## src/rtl/rt_gray2bin_arb.sv

```systemverilog
// Round-robin arbiter sharing one Gray-to-binary converter among several requesters.
// States: IDLE | wait for a request, grant and capture; CONV | convert captured word; HOLD | present result until ready.
module rt_gray2bin_arb #(
  parameter int PARAM_BIT_NUM = 4,
  parameter int PARAM_REQ_NUM = 4,
  parameter int PARAM_ID_W    = $clog2(PARAM_REQ_NUM)
) (
  input  logic                                   rt_i_clk,
  input  logic                                   rt_i_rst_n,
  input  logic [PARAM_REQ_NUM-1:0]               rt_i_req,
  input  logic [PARAM_REQ_NUM*PARAM_BIT_NUM-1:0] rt_i_gray,
  output logic [PARAM_REQ_NUM-1:0]               rt_o_gnt,
  output logic                                   rt_o_valid,
  output logic [PARAM_BIT_NUM-1:0]               rt_o_bin,
  output logic [PARAM_ID_W-1:0]                  rt_o_id,
  input  logic                                   rt_i_ready
);

  typedef enum logic [1:0] {
    ST_IDLE = 2'd0,
    ST_CONV = 2'd1,
    ST_HOLD = 2'd2
  } state_t;

  state_t                   r_state;
  logic [PARAM_ID_W-1:0]    r_rr_ptr;
  logic [PARAM_BIT_NUM-1:0] r_gray;
  logic [PARAM_REQ_NUM-1:0] r_gnt;
  logic                     r_valid;
  logic [PARAM_BIT_NUM-1:0] r_bin;
  logic [PARAM_ID_W-1:0]    r_id;

  state_t                   w_state_nxt;
  logic [PARAM_ID_W-1:0]    w_ptr_nxt;
  logic [PARAM_BIT_NUM-1:0] w_gray_nxt;
  logic [PARAM_REQ_NUM-1:0] w_gnt_nxt;
  logic                     w_valid_nxt;
  logic [PARAM_BIT_NUM-1:0] w_bin_nxt;
  logic [PARAM_ID_W-1:0]    w_id_nxt;

  logic                     w_found;
  logic [PARAM_ID_W-1:0]    w_win;
  logic [PARAM_BIT_NUM-1:0] w_bin_conv;

  function automatic logic [PARAM_ID_W-1:0] f_wrap(input int a);
    f_wrap = PARAM_ID_W'((a >= PARAM_REQ_NUM) ? a - PARAM_REQ_NUM : a);
  endfunction

  // First requesting index at or after the pointer, wrapping past N-1.
  always_comb begin : p_arb
    w_found = 1'b0;
    w_win   = '0;
    for (int i = 0; i < PARAM_REQ_NUM; i++) begin
      if (!w_found && rt_i_req[f_wrap(int'(r_rr_ptr) + i)]) begin
        w_found = 1'b1;
        w_win   = f_wrap(int'(r_rr_ptr) + i);
      end
    end
  end

  // Binary bit i is the XOR of all Gray bits from the MSB down to i.
  always_comb begin : p_conv
    w_bin_conv = '0;
    for (int i = 0; i < PARAM_BIT_NUM; i++) begin
      w_bin_conv[i] = ^(r_gray >> i);
    end
  end

  always_comb begin : p_next
    w_state_nxt = r_state;
    w_ptr_nxt   = r_rr_ptr;
    w_gray_nxt  = r_gray;
    w_gnt_nxt   = r_gnt;
    w_valid_nxt = r_valid;
    w_bin_nxt   = r_bin;
    w_id_nxt    = r_id;
    case (r_state)
      ST_IDLE: begin
        w_gnt_nxt = '0;
        if (w_found) begin
          w_gnt_nxt   = PARAM_REQ_NUM'(1) << w_win;
          w_gray_nxt  = rt_i_gray[int'(w_win)*PARAM_BIT_NUM +: PARAM_BIT_NUM];
          w_id_nxt    = w_win;
          w_ptr_nxt   = f_wrap(int'(w_win) + 1);
          w_state_nxt = ST_CONV;
        end
      end
      ST_CONV: begin
        w_gnt_nxt   = '0;
        w_bin_nxt   = w_bin_conv;
        w_valid_nxt = 1'b1;
        w_state_nxt = ST_HOLD;
      end
      ST_HOLD: begin
        if (r_valid && rt_i_ready) begin
          w_valid_nxt = 1'b0;
          w_state_nxt = ST_IDLE;
        end
      end
      default: begin
        w_gnt_nxt   = '0;
        w_valid_nxt = 1'b0;
        w_state_nxt = ST_IDLE;
      end
    endcase
  end

  always_ff @(posedge rt_i_clk or negedge rt_i_rst_n) begin : p_regs
    if (!rt_i_rst_n) begin
      r_state  <= ST_IDLE;
      r_rr_ptr <= '0;
      r_gray   <= '0;
      r_gnt    <= '0;
      r_valid  <= 1'b0;
      r_bin    <= '0;
      r_id     <= '0;
    end else begin
      r_state  <= w_state_nxt;
      r_rr_ptr <= w_ptr_nxt;
      r_gray   <= w_gray_nxt;
      r_gnt    <= w_gnt_nxt;
      r_valid  <= w_valid_nxt;
      r_bin    <= w_bin_nxt;
      r_id     <= w_id_nxt;
    end
  end

  assign rt_o_gnt   = r_gnt;
  assign rt_o_valid = r_valid;
  assign rt_o_bin   = r_bin;
  assign rt_o_id    = r_id;

endmodule

```

## config.mk

```make
export PLATFORM = asap7
export DESIGN_NAME = rt_gray2bin_arb
export DESIGN_NICKNAME = d
export VERILOG_FILES = /design/src/rtl/rt_gray2bin_arb.sv
export SDC_FILE = /design/constraint.sdc
export NUM_CORES = 1
export LEC_CHECK = 0
export ABC_AREA = 1
export BUFFER_PORTS_ARGS = -buffer_cell BUFx4_ASAP7_75t_R
export CAP_MARGIN = 20
export CORE_MARGIN = 0.75
export CORE_UTILIZATION = 55
export CORNER = BC
export DETAILED_ROUTE_END_ITERATION = 6
export PLACE_DENSITY_LB_ADDON = 0.2
export SETUP_SLACK_MARGIN = 15.0
export SYNTH_ARGS = -nofsm -noshare
export SYNTH_HDL_FRONTEND = slang
export SYNTH_SLANG_ARGS = --single-unit
```

## constraint.sdc

```tcl
# times in ps, capacitances in fF
create_clock -name rt_i_clk -period 490 [get_ports rt_i_clk]
set_clock_uncertainty 5 [all_clocks]
set_input_delay 73.5 -clock rt_i_clk [delete_from_list [all_inputs] [get_ports rt_i_clk]]
set_output_delay 73.5 -clock rt_i_clk [all_outputs]
set_load 1 [all_outputs]
```

==> reports/qor.txt, run 1 <==
status - finished clean
core box area - 40.2 µm²
Overflow after GRT - 0
share of cells above drive strength 1 - 0.273
Post-Syn Area - 23.3 µm²
Rel. slew slack - 0.540
dpl ws - 173 ps
Num CTS Buffers - 3
critical path class - register to register
Worst EP arrival - 339 ps
via/cell ratio - 5.72
Post-CTS Setup Inserts - 0
area leader, netlist - DFFASRHQNx1
most frequent cell after synthesis - NAND2x1
Max Fclk - 3090 MHz
Clk Latency, worst-skew pair - 34 ps
post_cts resized - 0
P&R area growth vs syn - 22.5%
port bufs - 33
Post-synth top cells - NAND2x1, INVx1, NOR2x1
global-route wire length before repair - 673 µm
Final Routed Wirelength - 376 µm
post-synthesis sequential area ratio - 0.309
Slowest-stage cell, CP - DFFASRHQNx1
post-synthesis cell count - 187
Max-Cap Viols - 0
Placer Congestion - 0.503
RSZ-0062 raised after global routing - no
Hold Path Class - register to register
Mean Syn Cell Area - 0.125 µm²
Yosys top cell area share - 0.309
Worst-Margin Slew - 147 ps
CTS clk-pin slew, worst paths - 26 ps
setup TNS - 0 ps
Yosys warnings - 1
peak fanout along the critical path - 17
min Tclk post-route - 323 ps
Seq cells post-synth - 19
CTS Sinks - 19
vias in the first global route - 1546
CTS tree - built
CP most frequent cell - NAND2x1
Max Slew Vio Count - 0
All-Layer GR Usage - 0.0770
worst path cell trace - INVx5 -> NAND2x1 -> NAND2x1 -> NOR2x1 -> NAND2x2 -> NOR2x2 -> OAI21x1 -> NAND2x1 -> NAND2x1 -> AOI21x1 -> AOI21x1
area of the die - 64.1 µm²
Setup-failing EPs final - 0
CP startpoint kind - register
DPL Wire Length - 323 µm
largest net degree at the start of global routing - 20
CTS Buffer Depth - 2
asr flop ratio synth - 1.00
Final #Nets - 262
total number of vias - 1625
Final Cycle Share - 0.660
initial DRC count - 33
Post-synth top flop - DFFASRHQNx1
DR pass1 iterations - 2
CP Capture Type - register
Worst EP required - 506 ps
Clock Root Buffer - BUFx2
Yosys cell types - 23
Die Wd - 8.01 µm
final hold violations - 0
# rows - 23
# hold bufs at CTS - 0
# IOs - 34
Initial Utilization - 0.579
Ant. Diodes - 0
Routed Antenna Nets - 0
post-layout utilization of the core - 0.709
Die Height - 8.01 µm
DR DRC count - 0
# H-tree levels - 1
post-route setup slack - 167 ps
DR WL/cell - 1.32 µm
Area contributors post-synth - DFFASRHQNx1, NAND2x1, NOR2x1
Worst path max stage delay - 102 ps
-- worst max-delay path, delay by kind of cell (launching register included) --
kind	cells	cell delay [ps]
flops	1	102
simple gates	7	107
compound gates	3	59
buf+inv	1	29
-- final cells by class --
cell class,instances,area [µm²]
tap,46,1.34
sequential,19,7.20
inverter,31,1.43
tie,19,0.831
clock buffer,4,0.452
timing repair buffer,33,3.37
multi-input combinational,132,13.9
fill,220,11.7
-- state kept, by name, summed over array words and instances (netlist names) --
signal      flops
rt_o_gnt        4
rt_o_id         2
rt_o_valid      1
r_rr_ptr        2
rt_o_bin        4
r_gray          4
r_state         2
-- kinds of logic (layout without fill, tap and decap cells) --
logic type	after synthesis	after routing	synth area share
compound gates	47	47	0.227
other cells	1	19	0.00188
simple gates	80	80	0.335
buf+inv	35	68	0.0920
flops	19	19	0.309
xor+xnor	5	5	0.0344
-- placed cells by master, fill, tap and decap left out --
cell | Yosys | layout
AND2x2 | 8 | 8
AND3x1 | 1 | 1
AO21x1 | 6 | 6
AO32x1 | 4 | 4
AOI21x1 | 18 | 18
BUFx12 | 0 | 1
BUFx2 | 1 | 3
BUFx4 | 0 | 33
DFFASRHQNx1 | 19 | 19
INVx1 | 29 | 29
INVx2 | 1 | 1
INVx5 | 1 | 1
NAND2x1 | 30 | 30
NAND2x2 | 6 | 6
NOR2x1 | 28 | 28
NOR2x2 | 3 | 3
NOR3x1 | 4 | 4
OA21x2 | 3 | 3
OA22x2 | 1 | 1
OAI21x1 | 15 | 15
TIEHIx1 | 1 | 19
XNOR2x2 | 3 | 3
XOR2x2 | 2 | 2
-- layer usage --
metal  part of all wire  GRT usage  wire (µm)  vias up
M1                    -          -          -      668
M2                 0.42      0.191        158      860
M3                 0.47      0.147        178       87
M4                0.088     0.0277         33       10
M5                0.016    0.00861          6        0
M6                    0          0          0        0
M7                    0          0          0        -
-- path summary, 6_finish.rpt --
kind | depth (start not counted) | start | endpoint | slack [ps]
min in group asynchronous | 1 | rt_i_rst_n | rt_o_bin[2] | 35
worst min register to register | 1 | rt_o_id[0] | rt_o_id[0] | 35
worst max-delay path | 11 | r_rr_ptr[0] | r_gray[1] | 167
worst max register to register | 11 | r_rr_ptr[0] | r_gray[1] | 167
max in group asynchronous | 1 | rt_i_rst_n | r_rr_ptr[0] | 432
worst min-delay path | 1 | rt_o_id[0] | rt_o_id[0] | 35
-- per-stage QoR --
stage	hold WS (ps)	cells	area [µm²]
6_report	34.6	284	28.5
5_1_grt	34.1	284	28.5
4_1_cts	35.1	284	28.5
3_5_place_dp	34.8	280	28.1
3_3_place_gp	34.4	280	28.1
2_1_floorplan	33.2	205	24.1
Power of run 1 is left out: the tool's default activity adds up to more than one toggle a clock period on the data nets, which glitch-free logic cannot reach.
==> run 2, diff against run 1 <==
clock period = 335 ps   (was 490 ps; I/O delays follow)
==> run 2 against run 1 <==
Critical endpoint unchanged. Non-clock buffer count is 2 higher. Worst hold slack got worse by 23 ps. Critical path type unchanged. First-iteration DRC count increased by 9.1%.
==> reports/qor.txt, run 2 (synthesized netlist as in run 1, its figures left out) <==
DPL Wire Length - 341 µm
Worst EP arrival - 305 ps
FF+latch area - 7.20 µm²
Num CTS Buffers - 3
Post-CTS Setup Inserts - 0
Die Height - 8.01 µm
Final Cycle Share - 0.862
Final Routed Wirelength - 396 µm
fin cells - 286
total number of vias - 1639
Initial Utilization - 0.579
largest net degree at the start of global routing - 20
RSZ-0062 raised after global routing - no
crit path launch - r_rr_ptr[0]
Clock Root Buffer - BUFx2
DR WL/cell - 1.38 µm
Routed M2 length - 154 µm
CP Capture Type - register
peak fanout along the critical path - 10
Clk Latency, worst-skew pair - 34 ps
P&R area growth vs syn - 23.2%
initial DRC count - 36
Max-Cap Viols - 0
r2r startpoint - r_rr_ptr[0]
core box area - 40.2 µm²
DR pass1 iterations - 2
status - finished clean
global-route wire length before repair - 706 µm
port bufs - 33
M4 WL - 36 µm
share of cells above drive strength 1 - 0.279
Max Fclk - 3460 MHz
CP startpoint kind - register
CTS Buffer Depth - 2
area of the die - 64.1 µm²
post_cts resized - 0
Max Used Layer - M5
Die Wd - 8.01 µm
M3 wire len - 193 µm
setup TNS - 0 ps
min Tclk post-route - 289 ps
Rel. slew slack - 0.726
critical path class - register to register
# H-tree levels - 1
All-Layer GR Usage - 0.0828
via/cell ratio - 5.73
DR DRC count - 0
Ant. Diodes - 0
leading cell type in the layout, fill and taps excluded - BUFx4
CTS clk-pin slew, worst paths - 25 ps
CTS Sinks - 19
# hold bufs at CTS - 0
commonest cells after routing, fill and taps aside - BUFx4, NAND2x1, INVx1
Placer Congestion - 0.511
Overflow after GRT - 0
final hold violations - 0
# IOs - 34
Worst EP required - 352 ps
Routed Antenna Nets - 0
FILL cells - 219
CTS tree - built
Multi-input gate area - 13.9 µm²
Hold Path Class - primary input to asynchronous set/reset pin
Final #Nets - 264
post-layout utilization of the core - 0.713
Max Slew Vio Count - 0
# rows - 23
Setup-failing EPs final - 0
Worst-Margin Slew - 87.8 ps
placed cells - 282
vias in the first global route - 1604
==> run 2: cell types whose count changed in the layout (fill, tap and decap cells not counted) <==
cell | before | now
BUFx3 | 0 | 2
==> run 2: cell type report <==
type | instances | area share
Tie cell | 19 | 0.0289
Sequential cell | 19 | 0.251
Timing Repair Buffer | 35 | 0.123
Clock buffer | 4 | 0.0157
Multi-Input combinational cell | 132 | 0.485
Tap cell | 46 | 0.0467
Inverter | 31 | 0.0498
==> run 2: path summary, 6_finish.rpt <==
path / cells after the start / to / slack, ps
hold reg to reg: 1 / rt_o_id[0] / 35
setup reg to reg: 11 / r_gray[1] / 46
min in group rt_i_clk: 3 / r_gray[3] / 28
setup / recovery: 11 / r_gray[1] / 46
max in group asynchronous: 1 / rt_o_id[0] / 300
hold / removal: 1 / rt_o_bin[2] / 11
==> run 2: layer usage <==
metal,vias to the layer above,GRT usage
M1,672,-
M2,860,0.191
M3,89,0.167
M4,18,0.0271
M5,0,0.0179
M6,0,0
M7,-,0
==> run 2: critical path, cell delays in order (launching register included) <==
cell and delay (ps):
DFFASRHQNx1 80, INVx5 24, NAND2x1 14, NAND2x1 12, NOR2x1 19, NAND2x2 18, NOR2x2 13, OAI21x1 41
NAND2x1 12, NAND2x1 14, AOI21x1 9, AOI21x1 10
==> run 2: stage by stage <==
stage,worst slack (ps),instance area [µm²],hold slack (ps)
after detailed placement,50.7,28.3,35.2
final,46.3,28.7,11.4
after global routing,30.6,28.7,11.6
after global placement,53.4,28.3,34.8
after CTS,46.3,28.7,12.6
after floorplan,93.5,24.1,28.3
Power of run 2 is left out for the same reason.
==> run 3, diff against run 2 <==
CELL_PAD_IN_SITES_DETAIL_PLACEMENT = 1   (was unset)
CELL_PAD_IN_SITES_GLOBAL_PLACEMENT = 2   (was unset)
CORE_UTILIZATION = 36   (was 55)
GPL_ROUTABILITY_DRIVEN = 0   (was unset)
==> run 3 against run 2 <==
Die area increased by 42%. Non-clock buffer count increased by 1. Cell count rose by 4.5%. Via count is 0.92% higher. Routed wire length up 9.6%. Fmax increased by 3.3%. Clock-buffer cell count is the same. Sequential cell count stayed put. Critical endpoint is now r_gray[2].
==> reports/qor.txt, run 3 (synthesized netlist as in run 1, its figures left out) <==
status - finished clean
M4 WL - 20 µm
# IOs - 34
# H-tree levels - 1
Final Routed Wirelength - 434 µm
Clock Root Buffer - BUFx2
core box area - 62.6 µm²
Worst EP required - 351 ps
Num CTS Buffers - 3
P&R area growth vs syn - 24.4%
Routed M2 length - 178 µm
via/cell ratio - 5.53
Worst-Margin Slew - 76.9 ps
CTS tree - built
Final Cycle Share - 0.834
RSZ-0062 raised after global routing - no
DR WL/cell - 1.45 µm
vias in the first global route - 1685
FILL cells - 425
CTS clk-pin slew, worst paths - 24 ps
setup TNS - 0 ps
DPL Wire Length - 374 µm
Overflow after GRT - 0
Ant. Diodes - 0
Initial Utilization - 0.372
CP Capture Type - register
r2r setup slk - 55 ps
Final #Nets - 265
Post-CTS Setup Inserts - 0
Reg-to-Reg End - r_gray[2]
global-route wire length before repair - 753 µm
post_cts resized - 0
All-Layer GR Usage - 0.0656
# rows - 29
CTS Buffer Depth - 2
peak fanout along the critical path - 9
Routed Antenna Nets - 0
final hold violations - 0
area of the die - 91.1 µm²
Die Height - 9.54 µm
Max-Cap Viols - 0
Die Wd - 9.54 µm
CP startpoint kind - register
# hold bufs at CTS - 0
Rel. slew slack - 0.760
leading cell type in the layout, fill and taps excluded - BUFx4
DR pass1 iterations - 2
port bufs - 33
CTS Sinks - 19
largest net degree at the start of global routing - 20
reg2reg path depth - 10
Max Fclk - 3580 MHz
total number of vias - 1654
commonest cells after routing, fill and taps aside - BUFx4, NAND2x1, INVx1
Hold Path Class - primary input to asynchronous set/reset pin
DR DRC count - 0
Clk Latency, worst-skew pair - 34 ps
initial DRC count - 32
share of cells above drive strength 1 - 0.282
r2r startpoint - r_rr_ptr[0]
critical path class - register to register
min Tclk post-route - 280 ps
Setup-failing EPs final - 0
M3 wire len - 220 µm
Worst EP arrival - 296 ps
Max Slew Vio Count - 0
run 3: cell count changes in the layout (fill, tap and decap cells not counted):
cell,previous run,this run
BUFx12,1,0
BUFx2,3,4
BUFx3,2,3
run 3: final cells by class:
| type | count | area (µm²) | area share |
|---|---|---|---|
| Clock buffer | 4 | 0.292 | 0.0101 |
| Inverter | 31 | 1.43 | 0.0493 |
| Multi-Input combinational cell | 132 | 13.9 | 0.480 |
| Sequential cell | 19 | 7.20 | 0.248 |
| Tap cell | 58 | 1.69 | 0.0584 |
| Tie cell | 19 | 0.831 | 0.0287 |
| Timing Repair Buffer | 36 | 3.63 | 0.125 |
run 3: critical path, stage by stage, from the launching register on:
cell	delay (ps)
DFFASRHQNx1	73
BUFx3	29
XNOR2x2	29
NAND2x1	12
NAND2x2	15
NOR2x2	15
OAI21x1	40
NAND2x1	13
NAND2x1	14
AOI21x1	9
AOI21x1	10
run 3: worst max-delay path by stage:
stage	startpoint	end	slack [ps]
floorplan	r_rr_ptr[0]	r_gray[1]	93
global placement	r_rr_ptr[0]	r_gray[0]	61
detailed placement	r_rr_ptr[0]	r_gray[3]	59
CTS	r_rr_ptr[0]	r_gray[3]	55
global route	r_rr_ptr[0]	r_gray[2]	43
finish	r_rr_ptr[0]	r_gray[2]	55
run 3: stage by stage:
| stage | hold slack [ps] | utilization | instance area (µm²) | std cells | worst slack, ps |
|---|---|---|---|---|---|
| final | 12.7 | 0.463 | 29.0 | 299 | 55.5 |
| after global routing | 12.2 | 0.463 | 29.0 | 299 | 43.0 |
| after detailed placement | 34.9 | 0.459 | 28.7 | 295 | 59.0 |
| after floorplan | 28.3 | - | 24.1 | 205 | 93.5 |
| after global placement | 34.9 | 0.459 | 28.7 | 295 | 61.0 |
| after CTS | 13.3 | 0.463 | 29.0 | 299 | 54.7 |
run 3: per-layer routing:
metal | vias up | GRT usage | part of all wire
M7 | - | 0 | 0
M6 | 0 | 0 | 0
M5 | 0 | 0.0183 | 0.032
M4 | 23 | 0.0119 | 0.046
M3 | 53 | 0.139 | 0.51
M2 | 904 | 0.147 | 0.41
M1 | 674 | - | -
Power of run 3 is left out for the same reason.
